==> src/rtl/debug_step_monitor.sv <==
// Step/dump controller for the RISC debug board: button debounce, CPU clock-enable
// generation, dump address counter, memory mux and display register. Optional macro: STEP_COUNT_EN.
module debug_step_monitor #(
    parameter int ADDR_W     = 8,
    parameter int DATA_W     = 16,
    parameter int DISP_W     = 16,
    parameter int DEB_CYCLES = 50000,
    parameter int AUTO_DIV   = 25000000
) (
    input  logic              clock,
    input  logic              reset,
    input  logic              btn_step,
    input  logic              btn_dump,
    input  logic [1:0]        mode,
    input  logic              dump_en,
    input  logic [1:0]        disp_sel,
    input  logic [ADDR_W-1:0] cpu_addr,
    input  logic              cpu_mw_en,
    input  logic [7:0]        cpu_status,
    input  logic [DATA_W-1:0] mem_rdata,
    output logic              cpu_ce,
    output logic [ADDR_W-1:0] mem_addr,
    output logic              mem_we,
    output logic [ADDR_W-1:0] dump_addr,
    output logic [15:0]       step_count,
    output logic [DISP_W-1:0] disp_data
);

    localparam int CW = $clog2(DEB_CYCLES);
    localparam int DW = $clog2(AUTO_DIV);
    localparam logic [CW-1:0] DEB_LAST  = CW'(DEB_CYCLES - 1);
    localparam logic [DW-1:0] AUTO_LAST = DW'(AUTO_DIV - 1);

    typedef enum logic [1:0] {
        MODE_HALT = 2'b00,
        MODE_STEP = 2'b01,
        MODE_AUTO = 2'b10,
        MODE_RUN  = 2'b11
    } mode_e;

    mode_e mode_w;
    assign mode_w = mode_e'(mode);

    // Index 0 is the step button, index 1 the dump button.
    logic [1:0]    btn_raw;
    logic [1:0]    sync1_q, sync2_q, deb_q, pulse_q;
    logic [CW-1:0] cnt_q [2];

    assign btn_raw = {btn_dump, btn_step};

    // A level is accepted after DEB_CYCLES consecutive samples that differ from
    // the current debounced level; any agreeing sample restarts the count.
    always_ff @(posedge clock or negedge reset) begin
        if (!reset) begin
            sync1_q <= '0;
            sync2_q <= '0;
            deb_q   <= '0;
            pulse_q <= '0;
            for (int b = 0; b < 2; b++) cnt_q[b] <= '0;
        end else begin
            sync1_q <= btn_raw;
            sync2_q <= sync1_q;
            for (int b = 0; b < 2; b++) begin
                pulse_q[b] <= 1'b0;
                if (sync2_q[b] == deb_q[b]) begin
                    cnt_q[b] <= '0;
                end else if (cnt_q[b] == DEB_LAST) begin
                    cnt_q[b]   <= '0;
                    deb_q[b]   <= sync2_q[b];
                    pulse_q[b] <= sync2_q[b];
                end else begin
                    cnt_q[b] <= cnt_q[b] + CW'(1);
                end
            end
        end
    end

    logic              cpu_ce_q, cpu_ce_d;
    logic [DW-1:0]     div_q, div_d;
    logic              auto_tick;
    logic [ADDR_W-1:0] dump_addr_q, dump_addr_d;
    logic [DISP_W-1:0] disp_q, disp_d;

    // Divider sits at zero outside AUTO, so entering AUTO always starts a fresh period.
    always_comb begin
        div_d     = div_q;
        auto_tick = 1'b0;
        if (mode_w != MODE_AUTO) begin
            div_d = '0;
        end else if (!dump_en) begin
            if (div_q == AUTO_LAST) begin
                div_d     = '0;
                auto_tick = 1'b1;
            end else begin
                div_d = div_q + DW'(1);
            end
        end
    end

    always_comb begin
        cpu_ce_d = 1'b0;
        if (!dump_en) begin
            case (mode_w)
                MODE_HALT: cpu_ce_d = 1'b0;
                MODE_STEP: cpu_ce_d = pulse_q[0];
                MODE_AUTO: cpu_ce_d = auto_tick;
                MODE_RUN:  cpu_ce_d = 1'b1;
                default:   cpu_ce_d = 1'b0;
            endcase
        end
    end

    always_comb begin
        dump_addr_d = dump_addr_q;
        if (dump_en && pulse_q[1]) dump_addr_d = dump_addr_q + ADDR_W'(1);
    end

    always_comb begin
        disp_d = '0;
        case (disp_sel)
            2'b00:   disp_d = DISP_W'(mem_addr);
            2'b01:   disp_d = DISP_W'(mem_rdata);
            2'b10:   disp_d = DISP_W'(cpu_addr);
`ifdef STEP_COUNT_EN
            2'b11:   disp_d = DISP_W'(step_count);
`else
            2'b11:   disp_d = DISP_W'(cpu_status);
`endif
            default: disp_d = '0;
        endcase
    end

    always_ff @(posedge clock or negedge reset) begin
        if (!reset) begin
            cpu_ce_q    <= 1'b0;
            div_q       <= '0;
            dump_addr_q <= '0;
            disp_q      <= '0;
        end else begin
            cpu_ce_q    <= cpu_ce_d;
            div_q       <= div_d;
            dump_addr_q <= dump_addr_d;
            disp_q      <= disp_d;
        end
    end

`ifdef STEP_COUNT_EN
    logic [15:0] step_count_q, step_count_d;
    logic        unused_status;

    assign unused_status = ^cpu_status;
    assign step_count_d  = cpu_ce_q ? step_count_q + 16'd1 : step_count_q;

    always_ff @(posedge clock or negedge reset) begin
        if (!reset) step_count_q <= '0;
        else        step_count_q <= step_count_d;
    end

    assign step_count = step_count_q;
`else
    assign step_count = '0;
`endif

    assign cpu_ce    = cpu_ce_q;
    assign dump_addr = dump_addr_q;
    assign disp_data = disp_q;
    assign mem_addr  = dump_en ? dump_addr_q : cpu_addr;
    // Dump mode can never write memory.
    assign mem_we    = cpu_mw_en & cpu_ce_q & ~dump_en;

endmodule

==> config.mk <==
export PLATFORM = asap7
export DESIGN_NAME = debug_step_monitor
export DESIGN_NICKNAME = d
export VERILOG_FILES = /design/src/rtl/debug_step_monitor.sv
export SDC_FILE = /design/constraint.sdc
export NUM_CORES = 1
export LEC_CHECK = 0
export BUFFER_PORTS_ARGS = -buffer_cell BUFx3_ASAP7_75t_R
export CORE_MARGIN = 1
export CORE_UTILIZATION = 35
export CORNER = WC
export CTS_CLUSTER_DIAMETER = 25
export DETAILED_ROUTE_END_ITERATION = 16
export GPL_ROUTABILITY_DRIVEN = 0
export HOLD_SLACK_MARGIN = 15.0
export MAX_ROUTING_LAYER = M5
export PLACE_DENSITY = 0.6
export SYNTH_ARGS = -nofsm -noshare
export SYNTH_HDL_FRONTEND = slang
export SYNTH_SLANG_ARGS = --single-unit
==> constraint.sdc <==
# times in ps, capacitances in fF
create_clock -name clock -period 976 [get_ports clock]
set_input_delay 48.8 -clock clock [delete_from_list [all_inputs] [get_ports clock]]
set_output_delay 48.8 -clock clock [all_outputs]
set_load 1 [all_outputs]
==> impl_results.md, run 1 <==
- Final worst clock skew: between 7 and 8 ps
- Maximum number of pins on one net before global-route repair: 67
- Transition time at the pin with the least slew margin: 246 ps
- Number of buffers created by CTS: 9
- CTS tree: built
- IO Port Bufs: between 70 and 80
- Yosys warning count: 1
- Routed len/inst: 1.70 µm
- Commonest non-fill, non-tap cells in the layout: DFFASRHQNx1_ASAP7_75t_R, TIEHIx1_ASAP7_75t_R, BUFx3_ASAP7_75t_R
- Core Box Area: 200 µm²
- Final Cell Area: 87.4 µm²
- Cell Pwr Density: 1550 nW/µm²
- Cell type with the largest total area after synthesis: DFFASRHQNx1_ASAP7_75t_R
- Max cap viols: 0
- Finish-stage setup viols: 0
- Required time at the worst-slack endpoint: about 1100 ps
- Cells after synthesis: ~500
- Combined area of all synthesized cells: around 71 µm²
- Overall routing resource usage: under 10%
- Post-detailed-route count of antenna-violating nets: 0
- Total via count in the routed design: 4983
- Number of H-tree levels: 3
- Critical Setup Path Class: reg2reg
- Final wirelength: 1360 µm
- Number of resized instances in the post-cts repair step: 0
- Clock slew seen by the registers of the worst setup and hold paths: 42 ps
- Standard cell area after detailed placement: 82.3 µm²
- Starting density of the core: between 30% and 40%
- Top Ports: 92
- Max Fanout on Critical Path: 15
- Type of the tightest min-delay check: in2async
- Setup total negative slack: 0 ps
- Total of flip-flops plus latches after synthesis: 90
- Worst slew margin relative to its limit: about 23%
- Worst IR Drop VDD: 0.000476 V
- Synth cell types: 34
- Arrival time worst endpoint: 650 ps
- Top-area cell type share of the netlist area: roughly 48%
- Clock Tree Buf Depth: 2
- Drt initial violations: 109
- Sort of element at the end of the critical path: flip-flop
- Fraction of the core area covered by cells at the end of the flow: about 44%
- Final critical-path share of the clock period: a little under three fifths
- Setup crit start kind: flip-flop
- Multi-input logic area: 31.1 µm²
- CTS root buffer: BUFx4_ASAP7_75t_R
- Area of the die: around 270 µm²
- Die Wd: ~16 µm
- Mean instance size in the synthesized netlist: about 0.14 µm²
- Global-route wire length before repair: roughly 2200 µm
- Number of design rule violations left after detail routing: 0
- Clock latency on the worst-skew pair: 96 ps
- Antenna diodes: 0
- Maximum frequency from static timing analysis: ~1800 MHz
- R2R depth: 5
- Lkg Pwr: 0.860 µW
- RSZ-0062 raised after global routing: false
- Reg-to-reg startpoint: div_q[0]$_DFFE_PN0P_
- Outcome: finished clean
- Fin nets: approximately 740
- Global route overflow: 0
- Vias in the first global route: 4795
- Final-report hold violation count: 0
- Fillers: approximately 1000
- Synth async-reset ratio: between 90% and 100%
- Setup Buffers After CTS: 0
- Worst flop-to-flop path endpoint: div_q[24]$_DFFE_PN0P_
- Pre-Repair DR Iteration Count: 3
- Layout Area Growth over Synthesis: 22.4%
- Overall power after layout: around 140 µW
- FF-to-FF setup slack: between 400 and 500 ps
- Synth Flop Type: DFFASRHQNx1_ASAP7_75t_R
- Vias per inst: between 6 and 7
- Floorplan die height: ~16 µm
- Standard-cell rows: between 50 and 60
- Half-perimeter wire length after detailed placement: approximately 990 µm
- Total number of clock tree sinks: 90
- Hold Worst Slack: between 15 and 20 ps
- Storage cell area: about 34 µm²
- Post-CTS Hold Buffers: 44
- Cell types with the largest area share after synthesis: DFFASRHQNx1_ASAP7_75t_R, AND3x1_ASAP7_75t_R, AND2x2_ASAP7_75t_R, INVx1_ASAP7_75t_R, OR3x1_ASAP7_75t_R
- Part of the Yosys area used for sequential elements: about 48%
- Number of slew-limit violations in the final report: 0
- Fraction of final layout cells with drive strength greater than 1: between 30% and 40%
- Post-layout minimum cycle time: 553 ps
cell families (layout without fill, tap and decap cells):
family | count (synthesis) | after routing | share of synthesized area [%]
and+or+nand+nor | 212 | 212 | 27.3
xor gates and xnor gates | 19 | 19 | 4.27
other | 2 | 106 | 0.123
DFF | 90 | 90 | 47.8
AOI/OAI and AO/OA | 73 | 73 | 12.0
buffers and inverters | 103 | 198 | 8.49
how the worst max path moves through the flow:
stage	end	start
detailed placement	div_q[24]$_DFFE_PN0P_	div_q[0]$_DFFE_PN0P_
global route	div_q[24]$_DFFE_PN0P_	div_q[0]$_DFFE_PN0P_
CTS	div_q[24]$_DFFE_PN0P_	div_q[0]$_DFFE_PN0P_
finish	div_q[24]$_DFFE_PN0P_	div_q[0]$_DFFE_PN0P_
global placement	div_q[24]$_DFFE_PN0P_	div_q[0]$_DFFE_PN0P_
floorplan	cpu_ce$_DFF_PN0_	div_q[0]$_DFFE_PN0P_
cell type report:
class	instances	area share (%)
flip-flops and latches	90	39.1
well taps	104	3.47
tie cells	106	5.31
inverters	62	3.10
repair buffers	120	11.3
multi-input cells	304	35.6
clock inverters	4	0.434
clock buffers	12	1.72
power breakdown:
part           switching (µW)  internal [µW]  leakage, µW
Sequential               1.57           54.7        0.178
Combinational            11.6           12.6        0.649
Clock                    29.7           24.3       0.0330
Total                    42.9           91.6        0.860
through the flow:
stage | setup slack (ps) | std cells
floorplan | 471 | 603
global placement | 431 | 742
detailed placement | 426 | 742
CTS | 425 | 802
global route | 413 | 802
finish | 423 | 802
state kept, by name, indices dropped and copies added, names as in the netlist:
signal and flops:
sync2_q 2, pulse_q 2, cnt_q 32, disp_data 16, dump_addr 8, cpu_ce 1
deb_q 2, div_q 25, sync1_q 2
synth_stat cells (all sizes together), types with 5 or more instances:
cell type / instances
AND3: 48
AO22: 6
XOR2: 10
AND2: 35
BUF: 41
OR3: 31
OA21: 9
OA211: 11
XNOR2: 9
OR2: 21
OAI21: 13
NOR2: 14
AO31: 5
DFFASRHQN: 90
OR4: 15
INV: 62
NAND2: 26
AO21: 22
OR5: 11
AND4: 9
critical path: stages, from the launching register on:
cell	delay, ps
DFFASRHQNx1_ASAP7_75t_R	123
OR5x1_ASAP7_75t_R	120
OR5x1_ASAP7_75t_R	82
OR4x2_ASAP7_75t_R	107
AO33x2_ASAP7_75t_R	79
AO22x2_ASAP7_75t_R	41
metal layers:
layer	vias up	routed length, µm	global-route usage [%]
M5	0	73	2.29
M2	2736	525	13.8
M7	-	0	-
M1	1945	-	-
M3	227	678	12.9
M4	75	82	1.64
M6	0	0	-
No activity file was read; power rests on OpenSTA's default activity.
==> inputs of run 2 (changes only) <==
Settings changed: PLACE_DENSITY 0.6 to 0.61.
Clock period 976 ps to 453 ps, I/O delays scaled along.
==> impl_results.md, run 2 (synthesis results as in run 1) <==
- Outcome: finished, violations left
- Failing checks: negative setup slack
- Type of the tightest min-delay check: in2reg
- List of cells traversed by the critical path: OR5x1, BUFx3, OR5x2, OR4x1, AO33x2, AO22x2
- Standard cell area after detailed placement: 86.3 µm² (+4.9%)
- Number of design rule violations left after detail routing: 0 (unchanged)
- Cell Pwr Density: 3150 nW/µm² (+100%)
- Routed len/inst: 1.66 µm (-2.2%)
- Total number of clock tree sinks: 90 (unchanged)
- Post-Place Worst Slack: -17.9 ps (-444 ps)
- IO Port Bufs: 75 (unchanged)
- Half-perimeter wire length after detailed placement: 1080 µm (+8.5%)
- M3 Track Usage GR: 14.8% (+1.9 points)
- M4 demand-to-capacity share in global routing: 1.58% (-0.060 points)
- CTS root buffer: BUFx4_ASAP7_75t_R
- Worst slew margin relative to its limit: 40.6% (+17 points)
- Layout Area Growth over Synthesis: 32.1%
- Slowest CP cell: DFFASRHQNx1_ASAP7_75t_R
- Post-layout minimum cycle time: 455 ps (-98.7 ps)
- Die Wd: 16.3 µm (unchanged)
- Final wirelength: 1480 µm (+8.8%)
- Pre-Repair DR Iteration Count: 4 (+1)
- Antenna diodes: 0 (unchanged)
- Final-report hold violation count: 0 (unchanged)
- Critical Setup Path Class: reg2reg
- Biggest register: cnt_q
- Final Cell Area: 94.3 µm² (+8.0%)
- Total via count in the routed design: 5356 (+7.5%)
- Standard-cell rows: 52 (unchanged)
- Max incr delay on CP: 98 ps (-24 ps)
- Fraction of the core area covered by cells at the end of the flow: 47.1% (+3.5 points)
- Post-detailed-route count of antenna-violating nets: 0 (unchanged)
- Drt initial violations: 124 (+14%)
- Sort of element at the end of the critical path: flip-flop
- Largest register FFs: 32 (unchanged)
- Commonest non-fill, non-tap cell in the layout: BUFx2_ASAP7_75t_R
- Clock Tree Buf Depth: 2 (unchanged)
- Worst Slack Setup Final: -1.60 ps (-424 ps)
- Max cap viols: 0 (unchanged)
- Starting density of the core: 35.7% (unchanged)
- Vias in the first global route: 5147 (+7.3%)
- Fraction of final layout cells with drive strength greater than 1: 43.0% (+7.2 points)
- Required time at the worst-slack endpoint: 545 ps (-528 ps)
- CTS tree: built
- Maximum frequency from static timing analysis: 2200 MHz (+22%)
- Number of buffers created by CTS: 9 (unchanged)
- Lkg Pwr: 0.991 µW (+15%)
- Global-route wire length before repair: 2410 µm (+8.3%)
- Clock latency on the worst-skew pair: 95 ps (about the same)
- Final worst clock skew: 7.08 ps (-0.0763 ps)
- Number of slew-limit violations in the final report: 0 (unchanged)
- Worst IR Drop VDD: 0.00127 V (+170%)
- Final critical-path share of the clock period: 100% (+44 points)
- Global route overflow: 0 (unchanged)
- Vias per inst: 6.00 (-3.4%)
- Core Box Area: 200 µm² (unchanged)
- Maximum number of pins on one net before global-route repair: 54 (-19%)
- Setup crit start kind: flip-flop
- RSZ-0062 raised after global routing: true
- Overall routing resource usage: 8.95% (+0.77 points)
- Top Ports: 92 (unchanged)
- Floorplan die height: 16.3 µm (unchanged)
- Crit-path leading delay family: simple AND/OR/NAND/NOR gates
- Most used routing layer in global routing: M2
- Fin nets: 825 (+12%)
- Clock slew seen by the registers of the worst setup and hold paths: 41 ps (about the same)
- Arrival time worst endpoint: 546 ps (-104 ps)
- M2 Resource Use GR: 14.9% (+1.0 points)
- Commonest non-fill, non-tap cells in the layout: BUFx2_ASAP7_75t_R, DFFASRHQNx1_ASAP7_75t_R, TIEHIx1_ASAP7_75t_R
- Max Fanout on Critical Path: 4 (-11)
- Buffers plus inverters on the worst setup path: 1 (+1)
- Number of non-filler instances in the completed layout: 892 (+11%)
- Number of H-tree levels: 3 (unchanged)
- Area of the die: 265 µm² (unchanged)
- Fillers: 1000 (-0.20%)
- Number of placed cells counting well taps: 794 (+7.0%)
- Transition time at the pin with the least slew margin: 190 ps (-55.7 ps)
- Finish-stage setup viols: 1 (+1)
run 2: final cells by class:
class | count | area, µm² | area share [%]
flip-flops and latches | 90 | 34.1 | 36.2
clock inverters | 4 | 0.379 | 0.402
repair buffers | 209 | 16.7 | 17.7
multi-input cells | 305 | 31.2 | 33.1
clock buffers | 12 | 1.50 | 1.59
tie cells | 106 | 4.64 | 4.91
inverters | 62 | 2.71 | 2.87
well taps | 104 | 3.03 | 3.21
run 2: path summary, 6_finish.rpt:
check / slack [ps] / start / depth (start not counted) / end
max: -2 / div_q[4]$_DFFE_PN0P_ / 6 / div_q[24]$_DFFE_PN0P_
min: 22 / mem_rdata[13] / 5 / disp_data[13]$_DFF_PN0_
max reg2reg: -2 / div_q[4]$_DFFE_PN0P_ / 6 / div_q[24]$_DFFE_PN0P_
min reg2reg: 62 / sync1_q[1]$_DFF_PN0_ / 1 / sync2_q[1]$_DFF_PN0_
max in group asynchronous: 353 / reset / 5 / cnt_q[19]$_DFF_PN0_
min in group asynchronous: 36 / reset / 5 / disp_data[12]$_DFF_PN0_
run 2: power by group:
| part | internal [µW] | switching (µW) |
|---|---|---|
| sequential | 118 | 2.31 |
| combinational | 32.2 | 28.0 |
| clock | 52.4 | 63.9 |
run 2: stage by stage:
step                      hold slack [ps]  total power, µW  TNS [ps]
after floorplan                     -5.60              155      -568
after global placement               27.5              175     -35.7
after detailed placement             27.4              175      -102
after CTS                            17.8              300     -13.7
after global routing                 15.5              310     -84.7
final                                22.2              298     -1.60
run 2: per-layer routing:
layer  vias up  routed length [µm]
M7           -                   0
M6           0                   0
M5           0                  56
M4          70                  83
M3         240                 771
M2        2918                 569
M1        2128                   -
run 2: tightest hold or removal path, delay by kind of cell:
kind / cells / cell delay, ps
buf+inv: 4 / 100
simple gates: 1 / 22
run 2: repair_timing:
action	in CTS	in global routing
hold buffers	74	0
gates cloned	1	0
pin swaps	5	6
hold endpoints to repair	74	0
setup endpoints to repair	13	16
setup buffers	4	3
==> inputs of run 3 (changes only) <==
Settings changed: CORE_UTILIZATION 35 to 40, PLACE_DENSITY 0.61 to 0.68.
==> impl_results.md, run 3 (synthesis results as in run 1) <==
- Clock latency on the worst-skew pair: 95 ps (about the same)
- Top Ports: 92 (unchanged)
- Portion of total power attributed to the clock network: 40.4% (+1.3 points)
- Overall routing resource usage: 10.0% (+1.1 points)
- Number of slew-limit violations in the final report: 0 (unchanged)
- Portion of total power attributed to sequential cells: 39.6% (-0.8 points)
- Critical Setup Path Class: reg2reg
- Fraction of the core area covered by cells at the end of the flow: 53.5% (+6.3 points)
- Net switching fraction of the power: 30.1% (-1.6 points)
- Largest register FFs: 32 (unchanged)
- RSZ-0062 raised after global routing: true
- Setup total negative slack: -17.0 ps (-15.4 ps)
- Routed len/inst: 1.66 µm (+0.15%)
- Antenna diodes: 0 (unchanged)
- Starting density of the core: 40.6% (+5.0 points)
- Sort of element at the end of the critical path: flip-flop
- Global route overflow: 0 (unchanged)
- Die Wd: 15.4 µm (-5.7%)
- Setup crit start kind: flip-flop
- Max cap viols: 0 (unchanged)
- Final critical-path share of the clock period: 102% (+1.4 points)
- Arrival time worst endpoint: 551 ps (+5 ps)
- Fin nets: 820 (-0.61%)
- Floorplan die height: 15.4 µm (-5.7%)
- Global-route wire length before repair: 2380 µm (-1.1%)
- Vias in the first global route: 5313 (+3.2%)
- Transition time at the pin with the least slew margin: 189 ps (-1.20 ps)
- Standard-cell rows: 49 (-5.8%)
- Outcome: finished, violations left
- Max Fanout on Critical Path: 5 (+1)
- Startpoint of the most critical setup path: div_q[2]$_DFFE_PN0P_
- Final wirelength: 1460 µm (-1.1%)
- Type of the tightest min-delay check: in2reg
- Hold_sp: mode[0]
- Commonest non-fill, non-tap cell in the layout: BUFx2_ASAP7_75t_R
- Cell internal pwr: 212 µW (+4.5%)
- Post-layout minimum cycle time: 461 ps (+6.21 ps)
- Pre-Repair DR Iteration Count: 4 (unchanged)
- Number of buffers created by CTS: 9 (unchanged)
- CTS tree: built
- Maximum frequency from static timing analysis: 2170 MHz (-1.3%)
- Finish-stage setup viols: 5 (+4)
- Required time at the worst-slack endpoint: 543 ps (about the same)
- Total via count in the routed design: 5388 (+0.60%)
- Commonest non-fill, non-tap cells in the layout: BUFx2_ASAP7_75t_R, DFFASRHQNx1_ASAP7_75t_R, TIEHIx1_ASAP7_75t_R
- Half-perimeter wire length after detailed placement: 1050 µm (-2.8%)
- Area of the die: 236 µm² (-11%)
- Total number of clock tree sinks: 90 (unchanged)
- Vias per inst: 6.12 (+1.9%)
- Post-detailed-route count of antenna-violating nets: 0 (unchanged)
- Post-Place Worst Slack: -15.1 ps (+2.83 ps)
- Failing checks: negative setup slack
- Layout Area Growth over Synthesis: 31.6%
- Final-report hold violation count: 0 (unchanged)
- Number of design rule violations left after detail routing: 0 (unchanged)
- Worst Slack Setup Final: -7.81 ps (-6.21 ps)
- IO Port Bufs: 75 (unchanged)
- Drt initial violations: 105 (-15%)
- Biggest register: cnt_q
- Core Box Area: 176 µm² (-12%)
- Final worst clock skew: 6.37 ps (-0.706 ps)
- CTS root buffer: BUFx4_ASAP7_75t_R
- Cell Pwr Density: 3230 nW/µm² (+2.6%)
- Number of non-filler instances in the completed layout: 881 (-1.2%)
- Worst slew margin relative to its limit: 41.0% (+0.37 points)
- Reg-to-reg startpoint: div_q[2]$_DFFE_PN0P_
- Clock slew seen by the registers of the worst setup and hold paths: 40 ps (about the same)
- Worst IR Drop VDD: 0.00117 V (-7.7%)
- Clock Tree Buf Depth: 2 (unchanged)
- Maximum number of pins on one net before global-route repair: 61 (+13%)
- Combinational share of power: 20.0% (-0.5 points)
- Fillers: 885 (-12%)
- Number of H-tree levels: 3 (unchanged)
- Fraction of final layout cells with drive strength greater than 1: 42.8% (-0.24 points)
- Number of placed cells counting well taps: 786 (-1.0%)
- Overall power after layout: 304 µW (+2.1%)
- Switching power total: 91.4 µW (-3.0%)
- Lkg Pwr: 0.986 µW (-0.44%)
## run 3: cell count changes in the layout (fill, tap and decap cells not counted), sizes merged
cell and delta:
INV -2, OR4 -1, BUF -2
## run 3: timing repair
action                     4_1_cts  5_1_grt
hold buffers                    73        1
hold endpoints to repair        85        2
cloned                           1        0
setup endpoints to repair       13       14
setup buffers                    3        1
pin swaps                        6        3
## run 3: routing by layer
layer  vias to the layer above  track usage (%)  routed length [µm]
M7                           -                -                   0
M6                           0                -                   0
M5                           0             2.80                  70
M4                          69             1.96                 104
M3                         258             16.4                 744
M2                        2946             16.4                 545
M1                        2115                -                   -
## run 3: power groups by stage
| stage | clock (µW) | sequential [µW] | combinational [µW] |
|---|---|---|---|
| 6_report | 123 | 120 | 60.8 |
| 3_5_place_dp | 0 | 124 | 50.9 |
| 3_3_place_gp | 0 | 124 | 50.5 |
| 2_1_floorplan | 0 | 125 | 30.7 |
| 5_1_grt | 130 | 121 | 64.1 |
| 4_1_cts | 125 | 120 | 60.3 |
## run 3: worst paths after layout
path / slack (ps) / cells past startpoint / to
max reg2reg: -8 / 6 / div_q[19]$_DFFE_PN0P_
min reg2reg: 67 / 1 / sync2_q[0]$_DFF_PN0_
max in group asynchronous: 359 / 5 / cnt_q[4]$_DFF_PN0_
max: -8 / 6 / div_q[19]$_DFFE_PN0P_
min in group asynchronous: 23 / 5 / cnt_q[21]$_DFF_PN0_
min: 19 / 5 / div_q[0]$_DFFE_PN0P_
## run 3: area by class of cell
type	instances	area [µm²]	area share (%)
inverters	62	2.71	2.89
clock inverters	2	0.175	0.186
clock buffers	14	1.85	1.97
tie cells	106	4.64	4.94
flip-flops and latches	90	34.1	36.3
repair buffers	205	16.5	17.5
multi-input cells	304	31.1	33.1
well taps	98	2.86	3.04
## run 3: metrics by stage
step	area [µm²]	hold slack (ps)
after floorplan	76.1	-5.60
after global placement	86.0	27.2
final	93.9	18.8
after detailed placement	86.0	27.4
after CTS	93.8	15.2
after global routing	93.9	15.4
## run 3: worst max-delay path, cell delays in order (launching register included)
cell and delay, ps:
DFFASRHQNx1_ASAP7_75t_R 98, OR5x1_ASAP7_75t_R 90, BUFx2_ASAP7_75t_R 40, OR3x1_ASAP7_75t_R 62
OR3x1_ASAP7_75t_R 66, OA21x2_ASAP7_75t_R 43, OA211x2_ASAP7_75t_R 55
